`src/rtl/foobar_monitor.sv`:
```
// -----------------------------------------------------------------------------
// foobar_monitor
// Receive-side checker for the foo/bar pulse streams. Each stream has its own
// channel that locks to the expected pulse spacing, counts received pulses and
// records missing/extra pulses as sticky flags plus saturating error counts.
// -----------------------------------------------------------------------------

// -----------------------------------------------------------------------------
// foobar_monitor_chan
// One HUNT/LOCK channel. Tracks the position inside the expected period with a
// phase counter and classifies every enabled sample as good, extra or missing.
// -----------------------------------------------------------------------------
module foobar_monitor_chan #(
    parameter int P     = 3,
    parameter int CNT_W = 8,
    parameter int ERR_W = 4
) (
    input  logic             clk,
    input  logic             rst_ni,
    input  logic             en_i,
    input  logic             pulse_i,
    output logic [CNT_W-1:0] count_o,
    output logic             locked_o,
    output logic             err_o,
    output logic [ERR_W-1:0] err_cnt_o,
    output logic             err_evt_o
);

    typedef enum logic {
        HUNT = 1'b0,
        LOCK = 1'b1
    } state_e;

    // Phase runs 0..P-1; P >= 2 keeps the width at least one bit.
    localparam int              PH_W    = (P > 1) ? $clog2(P) : 1;
    localparam logic [PH_W-1:0] PH_LAST = PH_W'(P - 1);
    localparam logic [ERR_W-1:0] ERR_MAX = {ERR_W{1'b1}};

    state_e           state_q;
    logic [PH_W-1:0]  phase_q;
    logic [CNT_W-1:0] count_q;
    logic             err_q;
    logic [ERR_W-1:0] err_cnt_q;

    logic             at_last_s;
    logic             extra_s;
    logic             missing_s;
    logic             err_evt_s;

    // Classify the current enabled sample against the locked phase.
    always_comb begin
        at_last_s = (phase_q == PH_LAST);
        extra_s   = 1'b0;
        missing_s = 1'b0;
        if (en_i && (state_q == LOCK)) begin
            extra_s   = pulse_i && !at_last_s;
            missing_s = !pulse_i && at_last_s;
        end else begin
            extra_s   = 1'b0;
            missing_s = 1'b0;
        end
        err_evt_s = extra_s | missing_s;
    end

    // Channel FSM, phase, pulse counter and error statistics.
    always_ff @(posedge clk) begin
        if (!rst_ni) begin
            state_q   <= HUNT;
            phase_q   <= '0;
            count_q   <= '0;
            err_q     <= 1'b0;
            err_cnt_q <= '0;
        end else if (en_i) begin
            case (state_q)
                HUNT: begin
                    // First pulse seen defines the phase reference.
                    if (pulse_i) begin
                        state_q <= LOCK;
                        phase_q <= '0;
                        count_q <= count_q + CNT_W'(1);
                    end else begin
                        state_q <= HUNT;
                    end
                end
                LOCK: begin
                    if (pulse_i) begin
                        // Good or extra pulse: either way resync on it.
                        state_q <= LOCK;
                        phase_q <= '0;
                        count_q <= count_q + CNT_W'(1);
                    end else if (at_last_s) begin
                        // Expected slot passed empty: lose lock.
                        state_q <= HUNT;
                        phase_q <= '0;
                    end else begin
                        phase_q <= phase_q + PH_W'(1);
                    end
                end
                default: begin
                    state_q <= HUNT;
                    phase_q <= '0;
                end
            endcase

            if (err_evt_s) begin
                err_q <= 1'b1;
                if (err_cnt_q != ERR_MAX) begin
                    err_cnt_q <= err_cnt_q + ERR_W'(1);
                end else begin
                    err_cnt_q <= err_cnt_q;
                end
            end else begin
                err_q     <= err_q;
                err_cnt_q <= err_cnt_q;
            end
        end else begin
            state_q   <= state_q;
            phase_q   <= phase_q;
            count_q   <= count_q;
            err_q     <= err_q;
            err_cnt_q <= err_cnt_q;
        end
    end

    assign count_o   = count_q;
    assign locked_o  = (state_q == LOCK);
    assign err_o     = err_q;
    assign err_cnt_o = err_cnt_q;
    // Qualified by en: an error event this cycle sets the sticky flag on this edge.
    assign err_evt_o = err_evt_s;

endmodule

// -----------------------------------------------------------------------------
// foobar_monitor (top)
// Two independent channels plus a registered combined error flag.
// -----------------------------------------------------------------------------
module foobar_monitor #(
    parameter int FOO_PERIOD = 3,
    parameter int BAR_PERIOD = 5,
    parameter int CNT_W      = 8,
    parameter int ERR_W      = 4
) (
    input  logic             clk,
    input  logic             rst,
    input  logic             en,
    input  logic             foo,
    input  logic             bar,
    output logic [CNT_W-1:0] count_foo,
    output logic [CNT_W-1:0] count_bar,
    output logic             foo_locked,
    output logic             bar_locked,
    output logic             err_foo,
    output logic             err_bar,
    output logic [ERR_W-1:0] err_cnt_foo,
    output logic [ERR_W-1:0] err_cnt_bar,
    output logic             err_any
);

    logic foo_evt_s;
    logic bar_evt_s;
    logic err_any_q;

    foobar_monitor_chan #(
        .P     (FOO_PERIOD),
        .CNT_W (CNT_W),
        .ERR_W (ERR_W)
    ) u_foo (
        .clk       (clk),
        .rst_ni    (rst),
        .en_i      (en),
        .pulse_i   (foo),
        .count_o   (count_foo),
        .locked_o  (foo_locked),
        .err_o     (err_foo),
        .err_cnt_o (err_cnt_foo),
        .err_evt_o (foo_evt_s)
    );

    foobar_monitor_chan #(
        .P     (BAR_PERIOD),
        .CNT_W (CNT_W),
        .ERR_W (ERR_W)
    ) u_bar (
        .clk       (clk),
        .rst_ni    (rst),
        .en_i      (en),
        .pulse_i   (bar),
        .count_o   (count_bar),
        .locked_o  (bar_locked),
        .err_o     (err_bar),
        .err_cnt_o (err_cnt_bar),
        .err_evt_o (bar_evt_s)
    );

    // Combined sticky flag, set on the same edge as either channel flag.
    always_ff @(posedge clk) begin
        if (!rst) begin
            err_any_q <= 1'b0;
        end else if (en) begin
            err_any_q <= err_any_q | foo_evt_s | bar_evt_s;
        end else begin
            err_any_q <= err_any_q;
        end
    end

    assign err_any = err_any_q;

endmodule

```
`config.mk`:
```
export PLATFORM = asap7
export DESIGN_NAME = foobar_monitor
export DESIGN_NICKNAME = d
export VERILOG_FILES = /design/src/rtl/foobar_monitor.sv
export SDC_FILE = /design/constraint.sdc
export NUM_CORES = 1
export LEC_CHECK = 0
export BUFFER_PORTS_ARGS = -buffer_cell BUFx2_ASAP7_75t_R
export CAP_MARGIN = 25
export CELL_PAD_IN_SITES_DETAIL_PLACEMENT = 2
export CELL_PAD_IN_SITES_GLOBAL_PLACEMENT = 2
export CORE_MARGIN = 1.5
export CORE_UTILIZATION = 38
export CORNER = TC
export DETAILED_ROUTE_END_ITERATION = 8
export PLACE_DENSITY_LB_ADDON = 0.05
export SLEW_MARGIN = 20
export SYNTH_ARGS = -nofsm -noshare
export SYNTH_HDL_FRONTEND = slang
export SYNTH_SLANG_ARGS = --single-unit
```
`constraint.sdc`:
```
# times in ps, capacitances in fF
create_clock -name clk -period 580 [get_ports clk]
set_input_delay 87 -clock clk [delete_from_list [all_inputs] [get_ports clk]]
set_output_delay 87 -clock clk [all_outputs]
set_load 3 [all_outputs]
```
Word level (Yosys, flattened, before mapping)
Index checks and enable logic that the tools add are counted.
{"block": "op_classes", "n_addsub": 6, "n_eq_ne": 6, "n_mux": 22, "bitwise_logic": 6, "n_reduce_logical": 18}
{"operator": "$add 8x1->8 const B", "n": 2}
{"operator": "$mux 8", "n": 2}
{"operator": "$reduce_and 2->1", "n": 6}
{"operator": "$mux 1", "n": 10}
{"operator": "$mux 3", "n": 3}
{"operator": "$add 4x1->4 const B", "n": 2}
{"operator": "$ne 4x4->1 const B", "n": 2}
{"operator": "$logic_and 1x1->1", "n": 6}
{"operator": "$mux 2", "n": 3}
{"operator": "$pmux 3 s2", "n": 1}
{"operator": "$reduce_and 3->1", "n": 2}
{"operator": "$logic_not 1->1", "n": 4}
{"operator": "$ne 2x2->1 const B", "n": 2}
{"operator": "$or 1x1->1", "n": 4}
{"operator": "$pmux 1 s2", "n": 2}
{"operator": "$pmux 2 s2", "n": 1}
{"operator": "$add 3x1->3 const B", "n": 1}
{"operator": "$eq 3x3->1 const B", "n": 1}
{"operator": "$add 2x1->2 const B", "n": 1}
{"operator": "$eq 2x2->1 const B", "n": 1}
{"operator": "$not 1->1", "n": 2}
{"block": "totals", "register_bits": 34, "wordCells": 69}

Longest topological paths before layout
Gate-level depths: netlist of the first run.
{"block": "depth", "ltp_word": 7, "mapped_depth": 6, "ltp_nobuf": 5}

Modules after synthesis
Synthesis of the first run repeated with hierarchy kept, for this count alone.
{"block": "hier_totals", "cells_unflattened": 190, "hier_area_um2": 24.655}
{"mod": "foobar_monitor_chan (u_bar)", "instances": 1, "cells_each": 101, "area_each_um2": 12.801, "seq_area_each_um2": 4.957}
{"mod": "foobar_monitor_chan (u_foo)", "instances": 1, "cells_each": 85, "area_each_um2": 11.300, "seq_area_each_um2": 4.666}
{"mod": "foobar_monitor", "instances": 1, "cells_each": 4, "area_each_um2": 0.554, "seq_area_each_um2": 0.292}

Worst setup path before layout of the first run
Ideal clock, no wire load.
{"block": "synth_path", "path_kind": "input-to-reg", "start": "in en", "end": "reg u_bar.count_q[5] (netlist: u_bar.count_o[5])", "t_arrival_ps": 248.5, "t_required_ps": 559.8, "slack_ps": 311.3, "path_stages": 6, "path_buffers": 1, "cell_sequence": "BUFx6f > NAND2x2 > OR4x1 > OR3x1 > NAND2x1 > AND3x2"}
{"block": "synth_between", "elab_chain_cells": 1}
{"element": "start: declaration", "line": "146", "rtl": "input logic en,"}
{"element": "$reduce_and 2->1 (no source line)"}
{"element": "end signal: assignment", "line": "80", "rtl": "count_q <= count_q + CNT_W'(1);"}
{"element": "end signal: assignment", "line": "90", "rtl": "count_q <= count_q + CNT_W'(1);"}
{"element": "end signal: assignment", "line": "119", "rtl": "count_q <= count_q;"}
{"element": "end: declaration", "line": "41", "rtl": "logic [CNT_W-1:0] count_q;"}
Every way passes these cells.
A chain may end at the register's enable or synchronous reset.

Worst setup path after layout of the first run
{"block": "layout_path", "start": "reg u_bar.state_q (netlist: u_bar.locked_o)", "end": "out bar_locked"}
{"element": "start: declaration", "line": "39", "rtl": "state_e state_q;"}
{"element": "start signal: assignment", "line": "117", "rtl": "state_q <= state_q;"}
{"element": "end: declaration", "line": "152", "rtl": "output logic bar_locked,"}
No word-level cell between the ends.

==> impl_metrics.tcl, run 1 <==
set metrics [dict create \
    syn_nets 196 \
    max_slew.worst_pin.slew_ps 114 \
    cap_violations 0 \
    die_x_um 10.9 \
    multi_input_area_um2 11.6 \
    synth_area_leader_cell "DFFHQNx1" \
    via_per_inst 5.86 \
    total_leakage_power_uw 0.0260 \
    cts_hold_buf 0 \
    reg2reg_from "u_foo.count_o[4]" \
    syn_avg_cell_area_um2 0.124 \
    post-dp-hpwl_um 378 \
    die_y_um 10.9 \
    m2_length_um 194 \
    dp.cells 275 \
    cts_tree "done" \
    synth_cell_types 25 \
    p_per_area_nw_per_um2 4720 \
    clk_root_buffer_cell "BUFx2" \
    wl_per_cell_um 1.69 \
    synthTopCellsByArea "DFFHQNx1 (42%), INVx1 (7.0%), NAND2x1 (5.2%)" \
    htreeDepth 2 \
    timing.final.max_slew_violations 0 \
    vdd_drop_max_uv 1040 \
    grt_pass1_wl_um 800 \
    synth_warnings 1 \
    drive_gt1_frac 0.339 \
    start_kind "flop" \
    synthCells 191 \
    crit_arrival_ps 185 \
    drtAntennaViolNets 0 \
    port_buffers 33 \
    r2r_slack_ps 342 \
    timing.fmax_mhz 3680 \
    rsz0062_at_grt "no" \
    ff2ff_path_depth 5 \
    setup_viol 0 \
    antenna_cells 0 \
    route.m4.wl_um 29 \
    finalNonFillerCells 283 \
    first_global_vias 1744 \
    outcome "finished, final reports clean" \
    holdWs_ps 52.8 \
    grt_overflow 0 \
    cts_made_buffers 5 \
    syn_area_um2 23.7 \
    routed-wl-m3_um 242 \
    ys_seq_area_frac 0.419 \
    num_vias 1658 \
    fill_cells 420 \
    crit_type "flop to output pin" \
    grt_max_degree 30 \
    clkLatencyLatePin_ps 52 \
    cts_sinks 34 \
    regArea_um2 9.91 \
    fin_crit_ps 272 \
    final_core_util 0.475 \
    slew_headroom 0.644 \
    fin_crit_sh 0.469 \
    cts.path.max_buffers 2 \
    drtIter0Drc 45 \
    timing.critical_path.required_ps 493 \
    setup-tns-final_ps 0 \
    endpoint_kind "output pin" \
    crit_start "u_bar.locked_o" \
    ys_ff_latch 34 \
    rows 28 \
    syn_to_final_growth_pct 18.8 \
    initial_utilization 0.400 \
    hold_viol_final 0 \
    routabilityCongestion 0.535 \
    yosysTopAreaCellShare 0.419 \
    fin_nets 231 \
    hold_path_class "flop to flop" \
    worstPathMaxFanout 7 \
    grt_use_total 0.0510 \
    die_area_um2 119 \
    rr_endpoint "u_foo.count_o[7]" \
    crit_end "bar_locked" \
    drt_wl_total_um 479 \
    drtPass1Iterations 2 \
    clkTransAtPathRegs_ps 32 \
    cts_resized 0 \
    post_cts.repair.setup_buffers 0 \
    post-route-drc-count 0 \
    core_um2 59.2 \
    io_pins 34 \
    fin_skew_ps 4.45 \
]
[routing by layer]
layer,track usage,share of wire,vias to the layer above
M1,-,-,687
M2,0.103,0.41,897
M3,0.105,0.51,54
M4,0.0219,0.061,20
M5,0.0168,0.027,0
M6,0,0,0
M7,0,0,-
[logic make-up (layout without fill, tap and decap cells)]
logic type | Yosys count | count (layout) | synth area share
compound gates | 33 | 33 | 0.153
simple gates | 71 | 71 | 0.275
buf+inv | 44 | 80 | 0.0912
xor+xnor | 9 | 9 | 0.0622
flops | 34 | 34 | 0.419
[report_power, final]
part / total, uW / switching [uW] / leakage [uW] / internal [uW]
Sequential: 72.3 / 1.60 / 0.00748 / 70.7
Clock: 47.9 / 24.1 / 0.00103 / 23.8
Combinational: 12.3 / 7.21 / 0.0175 / 5.09
Total: 133 / 32.9 / 0.0260 / 99.6
[worst min path at each step]
| stage | start | end | slack [ps] | cells past startpoint |
|---|---|---|---|---|
| 2_1_floorplan | u_foo.err_o | u_foo.err_o | 52 | 1 |
| 3_3_place_gp | u_foo.err_o | u_foo.err_o | 54 | 1 |
| 3_5_place_dp | u_foo.err_o | u_foo.err_o | 54 | 1 |
| 4_1_cts | u_foo.err_o | u_foo.err_o | 53 | 1 |
| 5_1_grt | u_foo.err_o | u_foo.err_o | 56 | 1 |
| 6_report | u_foo.err_o | u_foo.err_o | 53 | 1 |
[stage by stage]
stage	worst slack [ps]	total power [uW]	cell area, um2
2_1_floorplan	311	85.0	23.7
3_3_place_gp	284	87.6	27.3
3_5_place_dp	281	87.9	27.3
4_1_cts	305	134	28.1
5_1_grt	300	136	28.1
6_report	308	133	28.1
[cells in the mapped netlist]
| master | count |
|---|---|
| INVx2 | 1 |
| OAI22x1 | 1 |
| AND3x2 | 1 |
| INVx1 | 38 |
| NAND2x2 | 1 |
| OR4x1 | 6 |
| OAI21x1 | 6 |
| AOI221x1 | 1 |
| OA211x2 | 4 |
| OA21x2 | 8 |
| NOR2x1 | 4 |
| XNOR2x1 | 2 |
| AND3x1 | 12 |
| AO21x1 | 8 |
| BUFx2 | 4 |
| AND4x1 | 3 |
| XNOR2x2 | 7 |
| OR3x1 | 13 |
| AND2x2 | 10 |
| NAND2x1 | 14 |
| OR5x1 | 3 |
| DFFHQNx1 | 34 |
| BUFx6f | 1 |
| OR2x2 | 4 |
| AOI21x1 | 5 |
[layout by cell type, fill, tap and decap left out, drive strengths merged]
cell type	count
AOI21	5
AND3	13
BUF	40
AO21	8
OR5	3
XNOR2	9
OR4	6
OAI22	1
INV	40
AND4	3
AOI221	1
AND2	10
OR2	4
OA21	8
DFFHQN	34
OA211	4
NOR2	4
OR3	13
NAND2	15
OAI21	6
[sequential cells by signal, indices dropped and copies added (netlist names)]
name	cells
u_bar.count_o	8
u_foo.count_o	8
u_bar.err_cnt_o	4
u_foo.err_cnt_o	4
u_bar.phase_q	3
u_foo.phase_q	2
err_any	1
u_bar.err_o	1
u_bar.locked_o	1
u_foo.err_o	1
u_foo.locked_o	1
[area by class of cell]
cell class / instances / area share
clock inverters: 1 / 0.00259
multi-input cells: 113 / 0.412
inverters: 39 / 0.0612
repair buffers: 33 / 0.0856
clock buffers: 7 / 0.0275
well taps: 56 / 0.0581
flip-flops and latches: 34 / 0.353
[worst max-delay path, stage by stage, from the launching register on]
cell and delay (ps):
DFFHQNx1 78, INVx1 26, BUFx2 29
Power figures use the tool's default switching activity.
==> run 2: changes to the inputs <==
Settings changed: ABC_AREA from default to 1, CORE_UTILIZATION 38 to 37.
Clock period 580 ps to 270 ps, I/O delays scaled along.
==> impl_metrics.tcl, run 2 <==
set metrics [dict create \
    core_um2 75.6 \
    drtAntennaViolNets 0 \
    fin_crit_sh 0.873 \
    hold_start "bar" \
    syn_to_final_growth_pct 16.3 \
    syn_area_um2 28.4 \
    fin_skew_ps 5.12 \
    die_y_um 11.8 \
    yosysTopAreaCellShare 0.349 \
    crit_family "flip-flops" \
    layout_common_cells "BUFx2 (40), INVx1 (39), DFFHQNx1 (34)" \
    hold_path_class "input pin to flop" \
    setup-tns-final_ps 0 \
    syn_nets 232 \
    synthAdderAreaFrac 0 \
    grt_max_degree 17 \
    post_cts.repair.setup_buffers 0 \
    cap_violations 0 \
    drt_wl_total_um 531 \
    start_kind "flop" \
    crit_arrival_ps 195 \
    final_core_util 0.438 \
    cts_resized 0 \
    cts_sinks 34 \
    clkLatencyLatePin_ps 52 \
    timing.critical_path.required_ps 230 \
    grt_overflow 0 \
    clkTransAtPathRegs_ps 34 \
    ys_seq_area_frac 0.349 \
    cp_slowest_cell "DFFHQNx1" \
    rr_endpoint "u_bar.err_cnt_o[3]" \
    finalNonFillerCells 330 \
    holdWs_ps 21.1 \
    p_per_area_nw_per_um2 8100 \
    synth_comb_area_leader "simple AND/OR/NAND/NOR gates" \
    grt_pass1_wl_um 913 \
    path_buf_inv 2 \
    synthCells 227 \
    port_buffers 33 \
    endpoint_kind "output pin" \
    timing.final.max_slew_violations 0 \
    ff2ff_path_depth 6 \
    hold_viol_final 0 \
    fin_nets 270 \
    post-route-drc-count 0 \
    rsz0062_at_grt "no" \
    holdPathStages 3 \
    r2r_slack_ps 50 \
    worstPathMaxFanout 4 \
    reg2reg_from "u_bar.phase_q[1]" \
    synth_compound_gate_area_share 0.211 \
    synth.top_cells.by_count "INVx1 (39), DFFHQNx1 (34), NOR2x1 (26)" \
    timing.fmax_mhz 4240 \
    first_global_vias 1989 \
    wl_per_cell_um 1.61 \
    yosys.area_share.simple 0.311 \
    num_vias 1872 \
    antenna_cells 0 \
    synth_area_leader_cell "DFFHQNx1" \
    crit_chain "INVx1, BUFx2" \
    cts.path.max_buffers 2 \
    fin_crit_ps 236 \
    synthFlopType "DFFHQNx1" \
    setup_viol 0 \
    cts_hold_buf 0 \
    crit_type "flop to output pin" \
    min_to "u_bar.phase_q[1]" \
    synthTopCellsByArea "DFFHQNx1 (35%), NOR2x1 (8.0%), AOI21x1 (6.6%)" \
    synth_xor_area_frac 0.0338 \
    io_pins 34 \
    htreeDepth 2 \
    post-dp-hpwl_um 436 \
    async_flop_share 0 \
    grt_use_total 0.0510 \
    max_slew.worst_pin.slew_ps 104 \
    drtPass1Iterations 2 \
    drive_gt1_frac 0.331 \
    routabilityCongestion 0.497 \
    synth_warnings 1 \
    total_leakage_power_uw 0.0284 \
    yosysMostFrequentCell "INVx1" \
    ys_ff_latch 34 \
    slew_headroom 0.675 \
    rows 32 \
    clk_root_buffer_cell "BUFx2" \
    max_stage_delay_ps 72 \
    die_x_um 11.8 \
    syn_avg_cell_area_um2 0.125 \
    outcome "finished, final reports clean" \
    initial_utilization 0.376 \
    drtIter0Drc 21 \
    cts_tree "done" \
    dp.cells 322 \
    vdd_drop_max_uv 1840 \
    cts_made_buffers 5 \
    die_area_um2 138 \
    via_per_inst 5.67 \
    synth_cell_types 31 \
    final_common_cell "BUFx2" \
]
## run 2: through the flow
step | power, uW | worst slack, ps | cell area (um2)
floorplan | 189 | 61.8 | 28.4
global placement | 196 | 55.0 | 32.5
detailed placement | 196 | 50.9 | 32.5
CTS | 271 | 31.0 | 33.1
global route | 276 | 22.8 | 33.1
finish | 268 | 34.4 | 33.1
## run 2: area by class of cell
cell class | instances | area (um2)
Multi-Input combinational cell | 140 | 15.8
Fill cell | 500 | 42.5
Clock buffer | 7 | 0.510
Clock inverter | 1 | 0.0729
Inverter | 49 | 2.33
Tap cell | 64 | 1.87
Timing Repair Buffer | 35 | 2.58
Sequential cell | 34 | 9.91
## run 2: cells by family (layout without fill, tap and decap cells)
family                    Yosys count  after routing
xor gates and xnor gates            6              6
DFF                                34             34
and+or+nand+nor                    79             79
AOI/OAI and AO/OA                  55             55
buffers and inverters              53             92
## run 2: per-layer routing
layer  part of all wire  wire length (um)  global-route usage
M2                 0.44               232               0.111
M3                 0.48               253               0.103
M4                0.047                25              0.0186
M5                0.040                21              0.0159
M6                    0                 0                   0
M7                    0                 0                   0
## run 2: worst register-to-register path: stages (launching register included)
cell,delay [ps]
DFFHQNx1,77
NAND2x1,34
NOR2x1,21
NAND2x1,21
NAND2x2,16
OA21x2,29
NOR2x2,9
## run 2: worst max path at each step
stage                                 from                  to  slack (ps)  cells past startpoint
final                     u_bar.count_o[3]        count_bar[3]          34                      2
after global routing      u_bar.count_o[3]        count_bar[3]          23                      2
after CTS                 u_bar.count_o[3]        count_bar[3]          31                      2
after detailed placement  u_bar.phase_q[0]  u_bar.err_cnt_o[3]          51                      6
after global placement    u_bar.phase_q[0]  u_bar.err_cnt_o[3]          55                      6
after floorplan           u_bar.phase_q[0]  u_bar.err_cnt_o[3]          62                      6
## run 2: where the power goes
part	internal (uW)	switching, uW
clock network	27.6	51.2
logic	12.6	19.9
registers	152	4.27
==> run 3: changes to the inputs <==
Settings changed: BUFFER_PORTS_ARGS -buffer_cell BUFx2_ASAP7_75t_R to default, CORE_UTILIZATION 37 to 40, DONT_BUFFER_PORTS from default to 1.
==> impl_metrics.tcl, run 3 (synthesis gave the netlist of run 2 again) <==
set metrics [dict create \
    grt_use_total 0.0537 \
    cts_tree "done" \
    placed_cell_area_um2 29.9 \
    initial_utilization 0.420 \
    die_y_um 11.4 \
    endpoint_kind "flop" \
    die_area_um2 131 \
    reg2reg_from "u_bar.phase_q[0]" \
    timing.critical_path.required_ps 308 \
    final_core_util 0.452 \
    p_per_area_nw_per_um2 8400 \
    post-route-drc-count 0 \
    timing.final.max_slew_violations 0 \
    clkTransAtPathRegs_ps 31 \
    max_slew.worst_pin.slew_ps 77.5 \
    core_um2 67.8 \
    num_vias 1770 \
    hold_viol_final 0 \
    setup-tns-final_ps 0 \
    fin_crit_ps 222 \
    via_per_inst 6.02 \
    grt_overflow 0 \
    drtAntennaViolNets 0 \
    start_kind "flop" \
    timing.fmax_mhz 4500 \
    cap_violations 0 \
    crit_type "flop to flop" \
    fin_crit_sh 0.824 \
    grt_max_degree 14 \
    post_cts.repair.setup_buffers 0 \
    fin_skew_ps 3.94 \
    holdWs_ps 5.61 \
    port_buffers 0 \
    routabilityCongestion 0.525 \
    drive_gt1_frac 0.239 \
    io_pins 34 \
    cts_sinks 34 \
    power_uw 258 \
    htreeDepth 2 \
    die_x_um 11.4 \
    drt_wl_total_um 553 \
    rsz0062_at_grt "no" \
    vdd_drop_max_uv 1990 \
    rows 30 \
    grt_pass1_wl_um 919 \
    post-dp-hpwl_um 454 \
    drtIter0Drc 19 \
    crit_start "u_bar.phase_q[0]" \
    cts.path.max_buffers 2 \
    final_common_cell "INVx1" \
    cts_made_buffers 5 \
    hold_path_class "input pin to flop" \
    fin_nets 240 \
    layout_common_cells "INVx1 (39), DFFHQNx1 (34), NOR2x1 (26)" \
    wl_per_cell_um 1.88 \
    worstPathMaxFanout 5 \
    hold_start "rst" \
    crit_arrival_ps 261 \
    setup_viol 0 \
    total_leakage_power_uw 0.0246 \
    slew_headroom 0.758 \
    design_area_um2 30.7 \
    drtPass1Iterations 2 \
    clk_root_buffer_cell "BUFx2" \
    antenna_cells 0 \
    outcome "finished, final reports clean" \
    syn_to_final_growth_pct 7.79 \
    first_global_vias 1921 \
    clkLatencyLatePin_ps 50 \
]
-- run 3: cell count changes in the layout (fill, tap and decap cells not counted), sizes merged --
cell | before | now
INV | 50 | 49
BUF | 42 | 11
-- run 3: final cells by class --
class                   count  area, um2
well taps                  60       1.75
multi-input cells         140       15.8
clock buffers               6      0.481
inverters                  49       2.33
flip-flops and latches     34       9.91
fillers                   439       37.1
repair buffers              5      0.379
-- run 3: worst max-delay path: stages (launching register included) --
cell and delay (ps):
DFFHQNx1 78, NAND2x1 37, NOR2x1 21, NAND2x1 20, NAND2x2 15, OA21x2 30
NOR2x2 9
-- run 3: worst paths after layout --
check / end / slack (ps) / cells after the start
worst max register to register: u_bar.err_cnt_o[3] / 48 / 6
worst max-delay path: u_bar.err_cnt_o[3] / 48 / 6
worst min register to register: u_foo.count_o[6] / 56 / 1
worst min-delay path: u_foo.count_o[1] / 6 / 1
-- run 3: routing by layer --
metal,wire [um],vias up,GRT usage
M5,18,0,0.0139
M4,44,23,0.0287
M7,0,-,0
M3,279,47,0.116
M6,0,0,0
M1,-,733,-
M2,212,967,0.101
-- run 3: power breakdown --
part	internal [uW]	switching, uW
Sequential	152	4.39
Clock	25.8	46.7
Combinational	10.4	17.9
-- run 3: what timing repair did --
item | in CTS | in global routing
hold buffers | 4 | 0
gates resized for setup | 0 | 0
hold endpoints to repair | 15 | 0
-- run 3: per-stage QoR --
| step | instances | worst slack (ps) |
|---|---|---|
| finish | 294 | 47.6 |
| global route | 294 | 40.1 |
| CTS | 294 | 47.8 |
| detailed placement | 284 | 49.1 |
| global placement | 284 | 56.7 |
| floorplan | 227 | 61.8 |
